--- src/rtl/trail_pkg.sv ---
// Shared types and colour helpers for the trail arbiter.
package trail_pkg;

    typedef enum logic [2:0] {
        ST_IDLE   = 3'd0,
        ST_CLEAR  = 3'd1,
        ST_READ   = 3'd2,
        ST_DECIDE = 3'd3,
        ST_WRITE  = 3'd4,
        ST_DONE   = 3'd5
    } state_e;

    // Colours are kept as int and sized at the point of use, so the same
    // constants serve any framebuffer width (crash = all ones after sizing).
    localparam int COLOR_EMPTY = 0;
    localparam int COLOR_CRASH = -1;

    function automatic int player_color(input int idx);
        return idx + 1;
    endfunction

endpackage

--- src/rtl/trail_clear_sweep.sv ---
// Address counter that walks the whole framebuffer once per start pulse.
module trail_clear_sweep #(
    parameter int ADDR_W = 15
) (
    input  logic              clk,
    input  logic              reset,
    input  logic              start_i,
    output logic [ADDR_W-1:0] addr_o,
    output logic              busy_o,
    output logic              last_o
);

    logic [ADDR_W-1:0] addr_q;
    logic              busy_q;

    // Counter runs from 0 to all ones, then wraps back to 0 and stops.
    always_ff @(posedge clk) begin
        if (reset) begin
            addr_q <= '0;
            busy_q <= 1'b0;
        end else if (start_i) begin
            addr_q <= '0;
            busy_q <= 1'b1;
        end else if (busy_q) begin
            addr_q <= addr_q + ADDR_W'(1);
            if (last_o) busy_q <= 1'b0;
        end
    end

    assign addr_o = addr_q;
    assign busy_o = busy_q;
    assign last_o = busy_q && (&addr_q);

endmodule

--- src/rtl/trail_arbiter.sv ---
// Per-tick framebuffer arbiter: reads each head cell, decides crashes,
// writes trail/crash colours, and wipes the playfield on request.
// Build option: define TRAIL_BOUNDS_EN to kill players whose head leaves
// the X_MAX x Y_MAX field (their write slot is then suppressed).
//
// state  | meaning
// IDLE   | wait for clear_req or a rising clonke edge
// CLEAR  | write 0 to every address, then revive everyone
// READ   | issue one read per player, capture data RAM_LAT cycles later
// DECIDE | resolve occupied cells, head-on collisions and bounds
// WRITE  | one write slot per player, index order
// DONE   | one-cycle done pulse, refresh round_over/winner
module trail_arbiter
    import trail_pkg::*;
#(
    parameter int NUM_PLAYERS = 4,
    parameter int X_W         = 8,
    parameter int Y_W         = 7,
    parameter int COLOR_W     = 3,
    parameter int RAM_LAT     = 1,
    parameter int X_MAX       = 160,
    parameter int Y_MAX       = 120
) (
    input  logic                               CLOCK_50,
    input  logic                               reset,
    input  logic                               clonke,
    input  logic                               clear_req,
    input  logic [NUM_PLAYERS*(X_W+Y_W)-1:0]   pos_in,
    output logic [X_W+Y_W-1:0]                 ram_addr,
    output logic                               ram_wren,
    output logic [COLOR_W-1:0]                 ram_wdata,
    input  logic [COLOR_W-1:0]                 ram_q,
    output logic [NUM_PLAYERS-1:0]             alive,
    output logic                               busy,
    output logic                               done,
    output logic                               round_over,
    output logic [$clog2(NUM_PLAYERS)-1:0]     winner,
    output logic                               tick_overrun
);

    localparam int XY_W   = X_W + Y_W;
    localparam int WIN_W  = $clog2(NUM_PLAYERS);
    localparam int CNT_W  = $clog2(NUM_PLAYERS + RAM_LAT + 1);
    localparam int ACNT_W = $clog2(NUM_PLAYERS + 1);

    state_e                   state_q, state_d;
    logic [CNT_W-1:0]         cnt_q;
    logic                     clonke_q;
    logic [XY_W-1:0]          snap_q [NUM_PLAYERS];
    logic [COLOR_W-1:0]       cell_q [NUM_PLAYERS];
    logic [NUM_PLAYERS-1:0]   alive_q, live_pre_q, oob_q;
    logic                     round_over_q, tick_overrun_q;
    logic [WIN_W-1:0]         winner_q;

    logic                     tick_edge;
    logic                     sweep_start, sweep_busy, sweep_last;
    logic [XY_W-1:0]          sweep_addr;
    logic [NUM_PLAYERS-1:0]   oob, head_hit, die;
    logic [ACNT_W-1:0]        alive_cnt;
    logic [WIN_W-1:0]         sole_idx;

    assign tick_edge = clonke & ~clonke_q;

    trail_clear_sweep #(.ADDR_W(XY_W)) u_sweep (
        .clk     (CLOCK_50),
        .reset   (reset),
        .start_i (sweep_start),
        .addr_o  (sweep_addr),
        .busy_o  (sweep_busy),
        .last_o  (sweep_last)
    );

    // Next-state logic; clear_req beats a tick edge arriving in the same cycle.
    always_comb begin
        state_d     = state_q;
        sweep_start = 1'b0;
        unique case (state_q)
            ST_IDLE: begin
                if (clear_req) begin
                    state_d     = ST_CLEAR;
                    sweep_start = 1'b1;
                end else if (tick_edge) begin
                    state_d = ST_READ;
                end
            end
            ST_CLEAR:  if (sweep_last) state_d = ST_DONE;
            ST_READ:   if (cnt_q == CNT_W'(NUM_PLAYERS + RAM_LAT - 1)) state_d = ST_DECIDE;
            ST_DECIDE: state_d = ST_WRITE;
            ST_WRITE:  if (cnt_q == CNT_W'(NUM_PLAYERS - 1)) state_d = ST_DONE;
            ST_DONE:   state_d = ST_IDLE;
            default:   state_d = ST_IDLE;
        endcase
    end

    // Crash decision: occupied cell, shared head with another live player, or off-field.
    always_comb begin
        oob      = '0;
        head_hit = '0;
        die      = '0;
        for (int i = 0; i < NUM_PLAYERS; i++) begin
`ifdef TRAIL_BOUNDS_EN
            oob[i] = (int'(snap_q[i][XY_W-1:Y_W]) >= X_MAX) || (int'(snap_q[i][Y_W-1:0]) >= Y_MAX);
`endif
            for (int j = 0; j < NUM_PLAYERS; j++) begin
                if (j != i && alive_q[j] && snap_q[j] == snap_q[i]) head_hit[i] = 1'b1;
            end
            die[i] = alive_q[i] && ((cell_q[i] != COLOR_W'(COLOR_EMPTY)) || head_hit[i] || oob[i]);
        end
    end

    // Survivor count and index of the highest live player (the sole one when count is 1).
    always_comb begin
        alive_cnt = '0;
        sole_idx  = '0;
        for (int i = 0; i < NUM_PLAYERS; i++) begin
            if (alive_q[i]) begin
                alive_cnt = alive_cnt + ACNT_W'(1);
                sole_idx  = WIN_W'(i);
            end
        end
    end

    // RAM port drive; idle states leave the bus at zero.
    always_comb begin
        ram_addr  = '0;
        ram_wren  = 1'b0;
        ram_wdata = '0;
        case (state_q)
            ST_CLEAR: begin
                ram_addr = sweep_addr;
                ram_wren = sweep_busy;
            end
            ST_READ: begin
                for (int i = 0; i < NUM_PLAYERS; i++)
                    if (cnt_q == CNT_W'(i)) ram_addr = snap_q[i];
            end
            ST_WRITE: begin
                for (int i = 0; i < NUM_PLAYERS; i++) begin
                    if (cnt_q == CNT_W'(i) && live_pre_q[i] && !oob_q[i]) begin
                        ram_wren  = 1'b1;
                        ram_addr  = snap_q[i];
                        ram_wdata = alive_q[i] ? COLOR_W'(player_color(i)) : COLOR_W'(COLOR_CRASH);
                    end
                end
            end
            default: ;
        endcase
    end

    // Sequential state: FSM, snapshots, captured cells, alive flags and status.
    always_ff @(posedge CLOCK_50) begin
        if (reset) begin
            state_q        <= ST_IDLE;
            cnt_q          <= '0;
            clonke_q       <= 1'b0;
            alive_q        <= '1;
            live_pre_q     <= '0;
            oob_q          <= '0;
            round_over_q   <= 1'b0;
            winner_q       <= '0;
            tick_overrun_q <= 1'b0;
            for (int i = 0; i < NUM_PLAYERS; i++) begin
                snap_q[i] <= '0;
                cell_q[i] <= '0;
            end
        end else begin
            clonke_q <= clonke;
            state_q  <= state_d;
            if (tick_edge && state_q != ST_IDLE) tick_overrun_q <= 1'b1;
            case (state_q)
                ST_IDLE: begin
                    cnt_q <= '0;
                    if (!clear_req && tick_edge)
                        for (int i = 0; i < NUM_PLAYERS; i++)
                            snap_q[i] <= pos_in[i*XY_W +: XY_W];
                end
                ST_CLEAR: begin
                    if (sweep_last) begin
                        alive_q        <= '1;
                        tick_overrun_q <= 1'b0;
                        round_over_q   <= 1'b0;
                    end
                end
                ST_READ: begin
                    cnt_q <= (state_d == ST_DECIDE) ? '0 : cnt_q + CNT_W'(1);
                    for (int i = 0; i < NUM_PLAYERS; i++)
                        if (cnt_q == CNT_W'(i + RAM_LAT)) cell_q[i] <= ram_q;
                end
                ST_DECIDE: begin
                    live_pre_q <= alive_q;
                    oob_q      <= oob;
                    alive_q    <= alive_q & ~die;
                    cnt_q      <= '0;
                end
                ST_WRITE: cnt_q <= cnt_q + CNT_W'(1);
                ST_DONE: begin
                    round_over_q <= (alive_cnt <= ACNT_W'(1));
                    winner_q     <= (alive_cnt == ACNT_W'(1)) ? sole_idx : '0;
                end
                default: ;
            endcase
        end
    end

    assign alive        = alive_q;
    assign busy         = (state_q != ST_IDLE);
    assign done         = (state_q == ST_DONE);
    assign round_over   = round_over_q;
    assign winner       = winner_q;
    assign tick_overrun = tick_overrun_q;

endmodule

--- config.mk ---
export PLATFORM = asap7
export DESIGN_NAME = trail_arbiter
export DESIGN_NICKNAME = d
export VERILOG_FILES = /design/src/rtl/trail_pkg.sv /design/src/rtl/trail_clear_sweep.sv /design/src/rtl/trail_arbiter.sv
export SDC_FILE = /design/constraint.sdc
export NUM_CORES = 1
export LEC_CHECK = 0
export CORE_ASPECT_RATIO = 1.5
export CORE_UTILIZATION = 30
export CORNER = WC
export DETAILED_ROUTE_END_ITERATION = 16
export DONT_BUFFER_PORTS = 1
export SLEW_MARGIN = 10
export SYNTH_ARGS = -nofsm -noshare
export SYNTH_HDL_FRONTEND = slang
export SYNTH_HIERARCHICAL = 1
export SYNTH_MINIMUM_KEEP_SIZE = 0
export SYNTH_SLANG_ARGS = --single-unit
--- constraint.sdc ---
# times in ps, capacitances in fF
create_clock -name CLOCK_50 -period 520 [get_ports CLOCK_50]
set_input_delay 52 -clock CLOCK_50 [delete_from_list [all_inputs] [get_ports CLOCK_50]]
set_output_delay 52 -clock CLOCK_50 [all_outputs]
set_load 0.5 [all_outputs]
## Yosys cells after proc, flatten, opt, wreduce, memory -nomap -nowiden

Memories as Yosys holds them, arrays and structs flattened.
Cells that the tools add are included.
W data, S select, Z words.

- Flip-flop bits (word level): 35
- Bits in writable memories: 72
- Output and inout bits: 29
- Memories: 2

- Add/subtract/negate cells: 5
- Order comparisons: 1
- Eq/ne operators: 24
- Muxes and demuxes: 93
- Bitwise operators: 12
- Reductions and logical operators: 43

Memories:

| name | words | bits a word | rd ports | clocked after memory_dff | wr ports | line | RTL |
|---|---|---|---|---|---|---|---|
| snap_q | 4 | 15 | 4 | 0 | 4 | trail_arbiter.sv:49 | `logic [XY_W-1:0] snap_q [NUM_PLAYERS];` |
| cell_q | 4 | 3 | 4 | 0 | 4 | trail_arbiter.sv:50 | `logic [COLOR_W-1:0] cell_q [NUM_PLAYERS];` |

Operators with widths:

| cell | number |
|---|---|
| $eq A15 B15 Y1 | 12 |
| $mux W15 | 12 |
| $mux W3 | 21 |
| $mux W1 | 49 |
| $pmux W15 S3 | 1 |
| $logic_and A1 B1 Y1 | 23 |
| $reduce_bool A3 Y1 | 6 |
| $add A15 B1 Y15 const B | 1 |
| $eq A3 B2 Y1 const B | 5 |
| $pmux W3 S5 | 1 |
| $reduce_and A15 Y1 | 1 |
| $add A3 B1 Y3 const B | 4 |
| $eq A3 B1 Y1 const B | 3 |
| $eq A3 B3 Y1 const B | 3 |
| $pmux W3 S3 | 1 |
| $mux W2 | 4 |
| $or A1 B1 Y1 | 8 |
| $pmux W4 S2 | 1 |
| $logic_not A3 Y1 | 2 |
| $and A4 B4 Y4 | 1 |
| $logic_or A1 B1 Y1 | 4 |
| $mux W4 | 1 |
| $not A4 Y4 | 1 |
| $pmux W1 S2 | 2 |
| 8 further kinds | 11 |

## Longest topological paths before layout

Gate-level depths: netlist (run 1).
An unclocked memory read counts as a cell.

- Depth in word-level cells: 11
- Depth in mapped cells: 9
- Mapped depth without buffers: 7

## Cells and area by module

Netlist (run 1), hierarchy kept.

Modules (own cells, without submodules):

| module | times used | cells an instance | area each (um^2) |
|---|---|---|---|
| trail_arbiter | 1 | 785 | 98.882 |
| trail_clear_sweep | 1 | 92 | 11.227 |

## Worst setup path after synthesis (run 1)

No wires, ideal clock.

- Path type: register to output
- From: register cnt_q[0]
- To: output port ram_addr[3]
- Data arrival time: 421.4 ps
- Data required time: 468.0 ps
- Setup slack: 46.6 ps
- Cell stages (with the launch flop): 10
- Path buffers: 3
- Path through: DFFHQNx1 -> INVx2 -> OR3x1 -> BUFx3 -> OR2x2 -> BUFx6f -> BUFx4f -> OAI22x1 -> AO221x1 -> AO221x1

- Cells in the longest elaborated chain, start to end: 7
- Elaborated cells on any way between the ends: 17
- Those cells by class: 3 x eq/ne; 9 x mux; 5 x reduce/logical

Ends and longest elaborated chain:

| element | line | RTL |
|---|---|---|
| start: declaration | trail_arbiter.sv:47 | `logic [CNT_W-1:0] cnt_q;` |
| start signal: assignment | trail_arbiter.sv:185 | `cnt_q <= (state_d == ST_DECIDE) ? '0 : cnt_q + CNT_W'(1);` |
| start signal: assignment | trail_arbiter.sv:195 | `ST_WRITE: cnt_q <= cnt_q + CNT_W'(1);` |
| $logic_not A3 Y1 | trail_arbiter.sv:135, trail_arbiter.sv:139 |  |
| $logic_and A1 B1 Y1 | trail_arbiter.sv:139 | `if (cnt_q == CNT_W'(i) && live_pre_q[i] && !oob_q[i]) begin` |
| $mux W15 (4 in series) | trail_arbiter.sv:139 |  |
| $pmux W15 S3 * | trail_arbiter.sv:128 | `case (state_q)` |
| end: declaration | trail_arbiter.sv:29 | `output logic [X_W+Y_W-1:0] ram_addr,` |

Every way passes the cells marked *; elsewhere a longest branch is shown, timed or not.

## Worst setup path in the final report (run 1)

- From: register cnt_q[1]
- To: output port ram_addr[3]

Same word-level chain as after synthesis.

==> run summary, run 1 <==
Leaving out fill and tap cells, the most frequent cell in the layout is BUFx2_ASAP7_75t_R. The floorplan step defined a die boundary enclosing 449 µm². The number of clock buffers added by TritonCTS is 9. The run gives 0.316 as the final core utilization. After global routing, the most crowded layer is M3. Die height: 25.5 µm.

Required arrival time at the worst endpoint: 468 ps. The combinational group share of total power is 0.265, and the number of buffers inserted by port buffering is 0. The congestion estimate from routability-driven global placement came to 0.606. The area growth from synthesis to layout is 3.88%. The average via count per standard cell came out at 7.32. Sequential share of power: 0.468.

The library cells used most frequently in the layout, excluding fill and tap cells, are BUFx2_ASAP7_75t_R (128), DFFHQNx1_ASAP7_75t_R (107), NAND2x1_ASAP7_75t_R (88), OA211x2_ASAP7_75t_R (83), XOR2x2_ASAP7_75t_R (82). In the final layout, flip-flops and latches occupy 31.2 µm². Number of cell instances on the worst register-to-register path: 7.

Summed over all layers, the global routing overflow is 0. CTS built an H-tree with a depth of 3. Clock skew on the completed layout was measured at 6.72 ps. Setup violations remaining at the end of the flow were counted as 0. Yosys printed 33 warnings.

The global routing usage summed across all routing layers is 0.0768, and the transition time of the tightest slew-check pin is 186 ps. After the first detailed-routing iteration, the DRC count stood at 202. The tools report the sequential fraction of the synthesis area as 0.283. The clock passes through at most 2 buffers.

Count of mapped cells out of synthesis: 877. For the leakage power figure, the log shows 1480 nW. Summed over all nets, wire length on M3 after detailed routing comes to 1580 µm. The total of flip-flops plus latches after synthesis came out at 107. For the maximum number of pins on one net before global-route repair, the log shows 45. Setup repair after global routing could not meet its margin everywhere. For the M2 global-route usage, the log shows 0.137. The tools report the clock insertion delay at the later pin of the skew report as 86 ps. The average wire per cell in the routed design works out to 2.83 µm.

The tools report the worst vdd rail ir drop as 1450 µV. When the netlist entered floorplanning its net count stood at 944. The horizontal extent of the die came out at 17.6 µm.

The number of max-cap violations came out at 0. The share of layout cells above drive strength 1 works out to 0.469. The root buffer cell is BUFx8_ASAP7_75t_R.

Setup slack on the worst reg-to-reg path comes out at 40 ps. The final count of hold timing violations came out at 0. The global-route track usage on M3 is 0.177, and the fill cell instance count of the final layout is 1734. The first-pass detailed-route iteration total came out at 4. TritonCTS built the clock tree. The areal power density over the cells came out at 4180 mW/mm².

The critical path in this run is classified as reg2out. The part of the total power dissipated in the clock network came out at 0.266. The tools report the core outline area as 362 µm². The tools report the count of standard-cell rows as 86. The run gives 0.0254 as the M4 global-route usage.

Worst hold-check path type: in2reg. The multi-input gate area in the final layout is 60.8 µm². The count of cells in the finished layout, fillers not included, comes to 1016.

Largest fanout on the critical path: 16. The final net count was 906. Worst max-slew margin expressed relative to the limit: 0.420. The starting density of the core is 0.304, and the number of placed I/O pins is 96. The worst hold path passes through 3 cells. Number of placed cells counting well taps: 924.

Count of clock tree sinks: 107. For this block, wires on M2 add up to 936 µm. Ratio of final minimum period to clock period: 0.992. The switching portion of total power is 0.303. The run finished with clean final reports. The cell-internal power is 0.332 mW, and the first-pass GRT wire length is 4090 µm.

STA classifies the critical path startpoint as a flop. The final critical delay including setup and external delays was 516 ps. The synthesized netlist contains 35 unique library cells. The number of global-route vias before repair was 6928; the cell area after technology mapping was 110 µm². The signal arrival time at the worst endpoint is 464 ps.

The detail route stage leaves a number of antenna-violating nets equal to 0. Derived from the worst setup path, the maximum achievable clock frequency is 1940 MHz. After legalization and detailed placement, the total HPWL measured 2270 µm. The remaining routing DRC violations is 0, and the wire length on M4 is 214 µm.

Clock-pin slew was measured on the worst setup and hold paths at 32 ps. The run gives 7440 as the total number of vias. 0 antenna diodes ended up in the layout. The critical path endpoint category is an output pin. The run gives 0 as the number of slew-limit violations in the final report.

The total length of routed wires is 2880 µm, and the synthesized area per cell is 0.126 µm². The switching power of the nets is 0.145 mW.
per-stage QoR:
stage          power, mW  setup slack [ps]  setup TNS [ps]  cell area, µm²  hold slack, ps
6_report           0.479              4.18               0             114            4.51
5_1_grt            0.492             -8.44           -68.2             114           0.524
4_1_cts            0.478            -0.311          -0.311             114            2.40
3_5_place_dp       0.347              58.1               0             105            45.2
3_3_place_gp       0.347              61.1               0             105            45.0
2_1_floorplan      0.345              46.6               0             110            43.3
cell usage after synthesis, drive strengths merged:
cell / count / area [µm²]
AND4: 8 / 0.816
OAI21: 7 / 0.816
MAJ: 1 / 0.131
DFFHQN: 107 / 31.2
AND3: 19 / 1.79
AND2: 6 / 0.525
BUF: 190 / 15.3
NOR2: 9 / 0.787
OR2: 13 / 1.20
OR5: 11 / 1.30
AO21: 7 / 0.612
XOR2: 87 / 14.0
AO32: 2 / 0.233
AO221: 31 / 4.52
OR3: 20 / 1.76
OR4: 21 / 2.14
OA21: 31 / 3.16
AOI211: 1 / 0.175
INV: 73 / 3.22
AOI21: 5 / 0.583
OAI22: 46 / 6.71
XNOR2: 7 / 1.12
NAND2: 88 / 7.70
OA211: 83 / 9.68
OA22: 4 / 0.583
per-layer routing:
| layer | part of all wire | up-vias |
|---|---|---|
| M3 | 0.55 | 369 |
| M6 | 0.00035 | 0 |
| M5 | 0.051 | 2 |
| M4 | 0.074 | 86 |
| M7 | 0 | - |
| M2 | 0.33 | 4149 |
| M1 | - | 2834 |
final timing paths:
kind / endpoint / start
min: tick_overrun / clonke
max reg2reg: snap_q[3][5] / state_q[1]
max: ram_addr[3] / cnt_q[1]
min reg2reg: tick_overrun / tick_overrun
worst max-delay path: stages, from the launching register on:
cell and delay (ps):
DFFHQNx1_ASAP7_75t_R 91, BUFx3_ASAP7_75t_R 40, OR3x1_ASAP7_75t_R 56, OR2x6_ASAP7_75t_R 60, OAI22x1_ASAP7_75t_R 30, AO221x1_ASAP7_75t_R 41, AO221x1_ASAP7_75t_R 47
timing repair:
item / CTS / global route
hold buffers: 68 / 1
cloned: 0 / 1
hold endpoints to repair: 77 / 1
endpoints found under the setup margin: 19 / 17
gates resized for setup: 14 / 11
pin swaps: 0 / 1
setup buffers: 3 / 3
logic make-up after synthesis:
kind of cell             count (synthesis)  share of synthesized area
AND/OR/NAND/NOR                        195                      0.164
flip-flops                             107                      0.283
XOR/XNOR                                94                      0.138
AO/OA/AOI/OAI                          217                      0.246
buffers and inverters                  263                      0.168
adder cells (fa/ha/maj)                  1                    0.00119
sequential cells by signal (all words and copies together), names as in the netlist, 2 cells and up:
register	flops
live_pre_q	4
cnt_q	3
u_sweep/addr_o	15
snap_q	60
winner	2
cell_q	12
state_q	3
alive	4
layout make-up:
cell class,instances,area share
timing repair buffer,140,0.0959
sequential,107,0.273
inverter,73,0.0284
multi-input combinational,508,0.532
clock inverter,7,0.0134
tap,172,0.0438
clock buffer,9,0.0138
power groups by stage:
stage               Clock, mW  Sequential [mW]  Combinational (mW)
floorplan                   0            0.217               0.128
global placement            0            0.231               0.115
detailed placement          0            0.232               0.115
CTS                     0.129            0.224               0.125
global route            0.135            0.225               0.132
finish                  0.127            0.224               0.127
No activity file was read; power rests on OpenSTA's default activity.
==> run 2: changes to the inputs <==
Settings changed: REMOVE_ABC_BUFFERS from default to 1.
==> run 2 against run 1 <==
Effect of this change:
- fmax increased by 0.31%
- design area hardly changed
- utilization barely moved
- highest routed layer is now M5
- via count is essentially flat
- hold slack better by 2.0 ps
- clock-buffer cell count rose by 5
==> run summary, run 2 (synthesis results as in run 1) <==
The relative area change from synthesis to final layout is 3.87% (was 3.88%). The run gives 0 (unchanged) as the number of max-cap violations. The maximum buffer depth of the clock tree came out at 2 (unchanged). Top library cells by usage in the layout, fill and taps aside: BUFx2_ASAP7_75t_R (117), DFFHQNx1_ASAP7_75t_R (107), NAND2x1_ASAP7_75t_R (88), OA211x2_ASAP7_75t_R (83), XOR2x2_ASAP7_75t_R (82) (was BUFx2_ASAP7_75t_R (128), DFFHQNx1_ASAP7_75t_R (107), NAND2x1_ASAP7_75t_R (88), OA211x2_ASAP7_75t_R (83), XOR2x2_ASAP7_75t_R (82)).

The number of slew-limit violations in the final report is 0 (unchanged). The final critical delay including setup and external delays is 514 ps (was 516 ps), and the worst max-slew margin expressed relative to the limit is 0.373 (was 0.420). The total length of routed wires was 2810 µm (was 2880 µm). Critical path endpoint category: an output pin (unchanged). The placed wire-length estimate after detailed placement is 2090 µm (was 2270 µm). The tools report the startpoint class of the critical path as a flop (unchanged).

The total setup violations reported at the end of the flow is 0 (unchanged), and the average via count per standard cell is 7.37 (was 7.32). The register ranked first by flip-flop count was snap_q (unchanged). The count of standard-cell rows is 86 (unchanged), and the total number of vias is 7442 (was 7440).

The run gives 0.0739 (was 0.0768) as the global routing usage summed across all routing layers. The share of layout cells above drive strength 1 is 0.467 (was 0.469). The ratio of final minimum period to clock period works out to 0.989 (was 0.992). The remaining routing DRC violations is 0 (unchanged).

The largest fanout on the critical path was 8 (was 16). Worst setup slack before clock tree synthesis: 53.5 ps (was 58.1 ps). The run gives 1510 nW (was 1480 nW) as the leakage power figure. The tools report the worst vdd rail ir drop as 1560 µV (was 1450 µV). For the count of nets left with antenna violations after detail routing, the log shows 0 (unchanged).

The number of cell instances on the worst register-to-register path works out to 6 (was 7). Category of the critical setup timing path: reg2out (unchanged). TritonCTS built the clock tree.

Clock-pin slew reported for the worst setup and hold paths after clock tree synthesis: 33 ps (was 32 ps). The hold path depth is 3 (unchanged). The tools report the overall die area as 449 µm² (unchanged).

The commonest non-fill, non-tap cell in the layout was BUFx2_ASAP7_75t_R (unchanged). The required arrival time at the worst endpoint was 468 ps (about the same). The logs give 3 (unchanged) for the number of H-tree levels and 170 (was 202) for the number of DRC violations after detailed-routing iteration 0. The final core utilization is 0.316 (about the same), and the first-pass detailed-route iteration total is 4 (unchanged). For the final global-route overflow total, the log shows 0 (unchanged). The final count of hold timing violations was 0 (unchanged). The run finished with clean final reports. The routability congestion estimate from global placement is 0.607 (was 0.606), and the number of buffers inserted by port buffering is 0 (unchanged).

The number of placed I/O pins came out at 96 (unchanged). The logs give 47 (was 45) for the maximum number of pins on one net before global-route repair and 0.304 (unchanged) for the starting density of the core. The average wire per cell in the routed design was 2.78 µm (was 2.83 µm). The areal power density over the cells was 4590 mW/mm² (was 4180 mW/mm²). The number of flip-flops in the largest register is 60 (unchanged). Setup repair after global routing could not meet its margin everywhere. The upper clock frequency limit was 1940 MHz (about the same); the transition time of the tightest slew-check pin was 201 ps (was 186 ps). The total clock buffers created by CTS came out at 9 (unchanged).

For the post-route worst setup slack, the log shows 5.75 ps (was 4.18 ps). The post-route clock skew is 6.24 ps (was 6.72 ps). The clock insertion delay at the later pin of the skew report was 84 ps (was 86 ps); the signal arrival time at the worst endpoint was 462 ps (was 464 ps).

Die height: 25.5 µm (unchanged). The worst hold-check path type was in2reg (unchanged). The first-pass GRT wire length came out at 3990 µm (was 4090 µm). The root buffer cell is BUFx8_ASAP7_75t_R (unchanged).

The final net count is 900 (was 906), and the fill cell instance count of the final layout is 1666 (was 1734). Horizontal extent of the die: 17.6 µm (unchanged). The number of global-route vias before repair came out at 6664 (was 6928).

The core outline area was 362 µm² (unchanged). The number of antenna cells inserted came out at 0 (unchanged). The run gives 107 (unchanged) as the count of clock tree sinks.
[run 2: cell types whose count changed in the layout (fill, tap and decap cells not counted), sizes merged]
cell	previous run	this run
INV	76	75
CKINVDC	4	0
NOR2	10	9
BUF	149	147
OR2	13	15
[run 2: worst paths after layout]
check	start	end	slack, ps
worst min register to register	tick_overrun	tick_overrun	102
worst min-delay path	clonke	tick_overrun	7
worst max register to register	snap_q[1][12]	alive[3]	51
worst max-delay path	cnt_q[1]	ram_addr[2]	6
[run 2: timing repair]
| action | CTS | global route |
|---|---|---|
| gates cloned | 0 | 3 |
| setup buffers | 3 | 6 |
| pin swaps | 0 | 10 |
| setup endpoints to repair | 19 | 17 |
| hold buffers | 68 | 0 |
| hold endpoints to repair | 77 | 0 |
| resized for setup | 13 | 15 |
[run 2: worst max-delay path, stage by stage, from the launching register on]
cell                  delay [ps]
DFFHQNx1_ASAP7_75t_R          91
BUFx3_ASAP7_75t_R             42
OR3x2_ASAP7_75t_R             69
OR2x6_ASAP7_75t_R             59
OAI22x1_ASAP7_75t_R           24
AO221x1_ASAP7_75t_R           42
AO221x1_ASAP7_75t_R           48
[run 2: routing by layer]
metal,global-route usage,part of all wire,vias up,wire (µm)
M3,0.163,0.53,378,1500
M7,0,0,-,0
M6,0,0,0,0
M4,0.0252,0.079,83,221
M5,0.0246,0.046,0,128
M2,0.144,0.34,4157,960
M1,-,-,2824,-
[run 2: cell type report]
class                      instances  area, µm²  share of cell area
clock buffer                      14       3.30              0.0288
clock inverter                     2      0.146             0.00127
inverter                          73       3.27              0.0286
multi-input combinational        509       61.0               0.533
sequential                       107       31.2               0.273
tap                              172       5.02              0.0439
timing repair buffer             133       10.4              0.0913
[run 2: through the flow]
step | instances | TNS, ps | power (mW) | instance area [µm²] | hold WS [ps]
2_1_floorplan | 687 | -27786 | 0.330 | 94.8 | 43.3
3_3_place_gp | 914 | 0 | 0.347 | 104 | 45.7
3_5_place_dp | 914 | 0 | 0.347 | 104 | 45.8
4_1_cts | 1001 | -2.30 | 0.525 | 113 | 2.75
5_1_grt | 1010 | -44.7 | 0.538 | 114 | 4.29
6_report | 1010 | 0 | 0.525 | 114 | 6.53
[run 2: report_power, final]
group,internal (mW),total [mW],switching [mW]
sequential,0.206,0.223,0.0171
clock,0.105,0.174,0.0687
combinational,0.0721,0.127,0.0539
==> run 3: changes to the inputs <==
Settings changed: CTS_BUF_LIST from default to BUFx4_ASAP7_75t_R BUFx8_ASAP7_75t_R.
==> run 3 against run 2 <==
Effect of this change:
- final cell count is essentially flat
- hold slack lost 0.22 ps
- first-iteration DRC count grew 16%
- critical path depth is the same
- flip-flop and latch count is the same
- largest power group unchanged
==> run summary, run 3 (synthesis results as in run 1) <==
The average wire per cell in the routed design was 2.78 µm (about the same); the required arrival time at the worst endpoint was 468 ps (about the same). Setup repair after global routing could not meet its margin everywhere. The run gives 9 (unchanged) as the total clock buffers created by CTS.

The final critical delay including setup and external delays is 515 ps (was 514 ps). The number of buffers inserted by port buffering is 0 (unchanged). The run gives 0.329 mW (was 0.383 mW) as the cell-internal power. The register ranked first by flip-flop count was snap_q (unchanged).

The logs give 47 (unchanged) for the maximum number of pins on one net before global-route repair and 0.304 (unchanged) for the starting density of the core. The tools report the count of nets left with antenna violations after detail routing as 0 (unchanged). The M3 wire length is 1500 µm (about the same), and the worst setup slack before clock tree synthesis is 53.5 ps (unchanged). Clock insertion delay at the later pin of the skew report: 85 ps (was 84 ps). The commonest non-fill, non-tap cell in the layout is BUFx2_ASAP7_75t_R (unchanged). The final global-route overflow total came out at 0 (unchanged). The transition time of the tightest slew-check pin is 196 ps (was 201 ps), and the signal arrival time at the worst endpoint is 463 ps (was 462 ps). The combinational group share of total power was 0.271 (was 0.243); the post-route worst setup slack was 4.61 ps (was 5.75 ps).

The overall die area is 449 µm² (unchanged). Worst hold-check path type: in2reg (unchanged). The worst vdd rail ir drop is 1330 µV (was 1560 µV), and the remaining routing DRC violations is 0 (unchanged). The maximum buffer depth of the clock tree was 2 (unchanged).

The number of slew-limit violations in the final report came out at 0 (unchanged). The clock-pin slew reported for the worst setup and hold paths after clock tree synthesis is 31 ps (was 33 ps), and the number of H-tree levels is 3 (unchanged). The core outline area was 362 µm² (unchanged).

Category of the critical setup timing path: reg2out (unchanged). Number of DRC violations after detailed-routing iteration 0: 197 (was 170). The flow ran to the end, and the final reports show no timing, DRC or antenna violations. The tools report the first-pass GRT wire length as 4000 µm (was 3990 µm).

The root buffer cell is BUFx8_ASAP7_75t_R (unchanged). The wire length on M4 was 224 µm (was 221 µm). Total length of routed wires: 2820 µm (was 2810 µm). The tools report the number of antenna cells inserted as 0 (unchanged).

The share of layout cells above drive strength 1 works out to 0.467 (about the same). The fill cell instance count of the final layout was 1677 (was 1666). The number of global-route vias before repair was 6683 (was 6664). The final net count was 901 (was 900). The run gives 0 (unchanged) as the number of max-cap violations. The number of flip-flops in the largest register was 60 (unchanged); the routed length on M2 was 953 µm (was 960 µm).

The leakage power figure was 1480 nW (was 1510 nW); the worst max-slew margin expressed relative to the limit was 0.387 (was 0.373). TritonCTS built the clock tree. The post-layout total power came out at 0.470 mW (was 0.525 mW). The part of the total power dissipated in the clock network was 0.254 (was 0.332); the horizontal extent of the die was 17.6 µm (unchanged). The total setup violations reported at the end of the flow is 0 (unchanged). Top library cells by usage in the layout, fill and taps aside: BUFx2_ASAP7_75t_R (117), DFFHQNx1_ASAP7_75t_R (107), NAND2x1_ASAP7_75t_R (88), OA211x2_ASAP7_75t_R (83), XOR2x2_ASAP7_75t_R (82) (unchanged). The run gives 107 (unchanged) as the count of clock tree sinks. Switching power of the nets: 0.140 mW (about the same).

The relative area change from synthesis to final layout works out to 2.78% (was 3.87%). For the final count of hold timing violations, the log shows 0 (unchanged). The count of standard-cell rows was 86 (unchanged). The number of placed I/O pins was 96 (unchanged); the switching portion of total power was 0.298 (was 0.267).

The logs give 0.312 (was 0.316) for the final core utilization and 7496 (was 7442) for the total number of vias. The run gives 0.607 (unchanged) as the routability congestion estimate from global placement. The ratio of final minimum period to clock period is 0.991 (was 0.989), and the average via count per standard cell is 7.41 (was 7.37). The sequential share of power came out at 0.475 (was 0.426). Startpoint class of the critical path: a flop (unchanged).

The die height came out at 25.5 µm (unchanged). The largest fanout on the critical path works out to 7 (was 8). The logs give 1940 MHz (about the same) for the upper clock frequency limit and 2090 µm (unchanged) for the placed wire-length estimate after detailed placement.

For the global routing usage summed across all routing layers, the log shows 0.0740 (was 0.0739). The critical path endpoint category is an output pin (unchanged). Post-route clock skew: 6.03 ps (was 6.24 ps).

The areal power density over the cells works out to 4160 mW/mm² (was 4590 mW/mm²). The total negative slack is 0 ps (unchanged), and the first-pass detailed-route iteration total is 4 (unchanged).
run 3: final timing paths:
| kind | startpoint | end | depth (start not counted) | slack (ps) |
|---|---|---|---|---|
| setup / recovery | cnt_q[0] | ram_addr[2] | 6 | 5 |
| hold / removal | clonke | tick_overrun | 3 | 6 |
| setup reg to reg | snap_q[1][12] | alive[3] | 6 | 50 |
| hold reg to reg | tick_overrun | tick_overrun | 2 | 102 |
run 3: power by group through the flow:
| stage | registers [mW] | logic, mW | clock network (mW) |
|---|---|---|---|
| 2_1_floorplan | 0.232 | 0.0980 | 0 |
| 3_3_place_gp | 0.231 | 0.116 | 0 |
| 3_5_place_dp | 0.231 | 0.116 | 0 |
| 4_1_cts | 0.223 | 0.126 | 0.121 |
| 5_1_grt | 0.224 | 0.132 | 0.127 |
| 6_report | 0.223 | 0.127 | 0.120 |
run 3: cell type report:
type	instances	area (µm²)	area share
Sequential cell	107	31.2	0.276
Tap cell	172	5.02	0.0443
Multi-Input combinational cell	509	61.0	0.539
Clock buffer	9	1.57	0.0139
Inverter	73	3.27	0.0289
Clock inverter	7	0.525	0.00464
Timing Repair Buffer	134	10.6	0.0935
run 3: per-stage QoR:
step / std cells / instance area [µm²] / hold WS [ps]
after floorplan: 687 / 94.8 / 43.3
after global placement: 914 / 104 / 45.7
after detailed placement: 914 / 104 / 45.8
after CTS: 1001 / 112 / 3.07
after global routing: 1011 / 113 / 3.86
final: 1011 / 113 / 6.31
run 3: repair_timing:
action                     CTS  global route
hold buffers                68             0
resized for setup           13            15
cloned                       0             3
setup buffers                3             7
hold endpoints to repair    77             0
pin swaps                    0            10
setup endpoints to repair   19            17
run 3: metal layers:
layer  global-route usage  part of all wire
M7                      0                 0
M6                      0                 0
M5                 0.0249             0.047
M4                 0.0252             0.080
M3                  0.163              0.53
M2                  0.144              0.34
run 3: critical path, cell delays in order (launching register included):
cell                  delay (ps)
DFFHQNx1_ASAP7_75t_R          95
BUFx3_ASAP7_75t_R             40
OR3x2_ASAP7_75t_R             70
OR2x6_ASAP7_75t_R             59
OAI22x1_ASAP7_75t_R           21
AO221x1_ASAP7_75t_R           42
AO221x1_ASAP7_75t_R           48
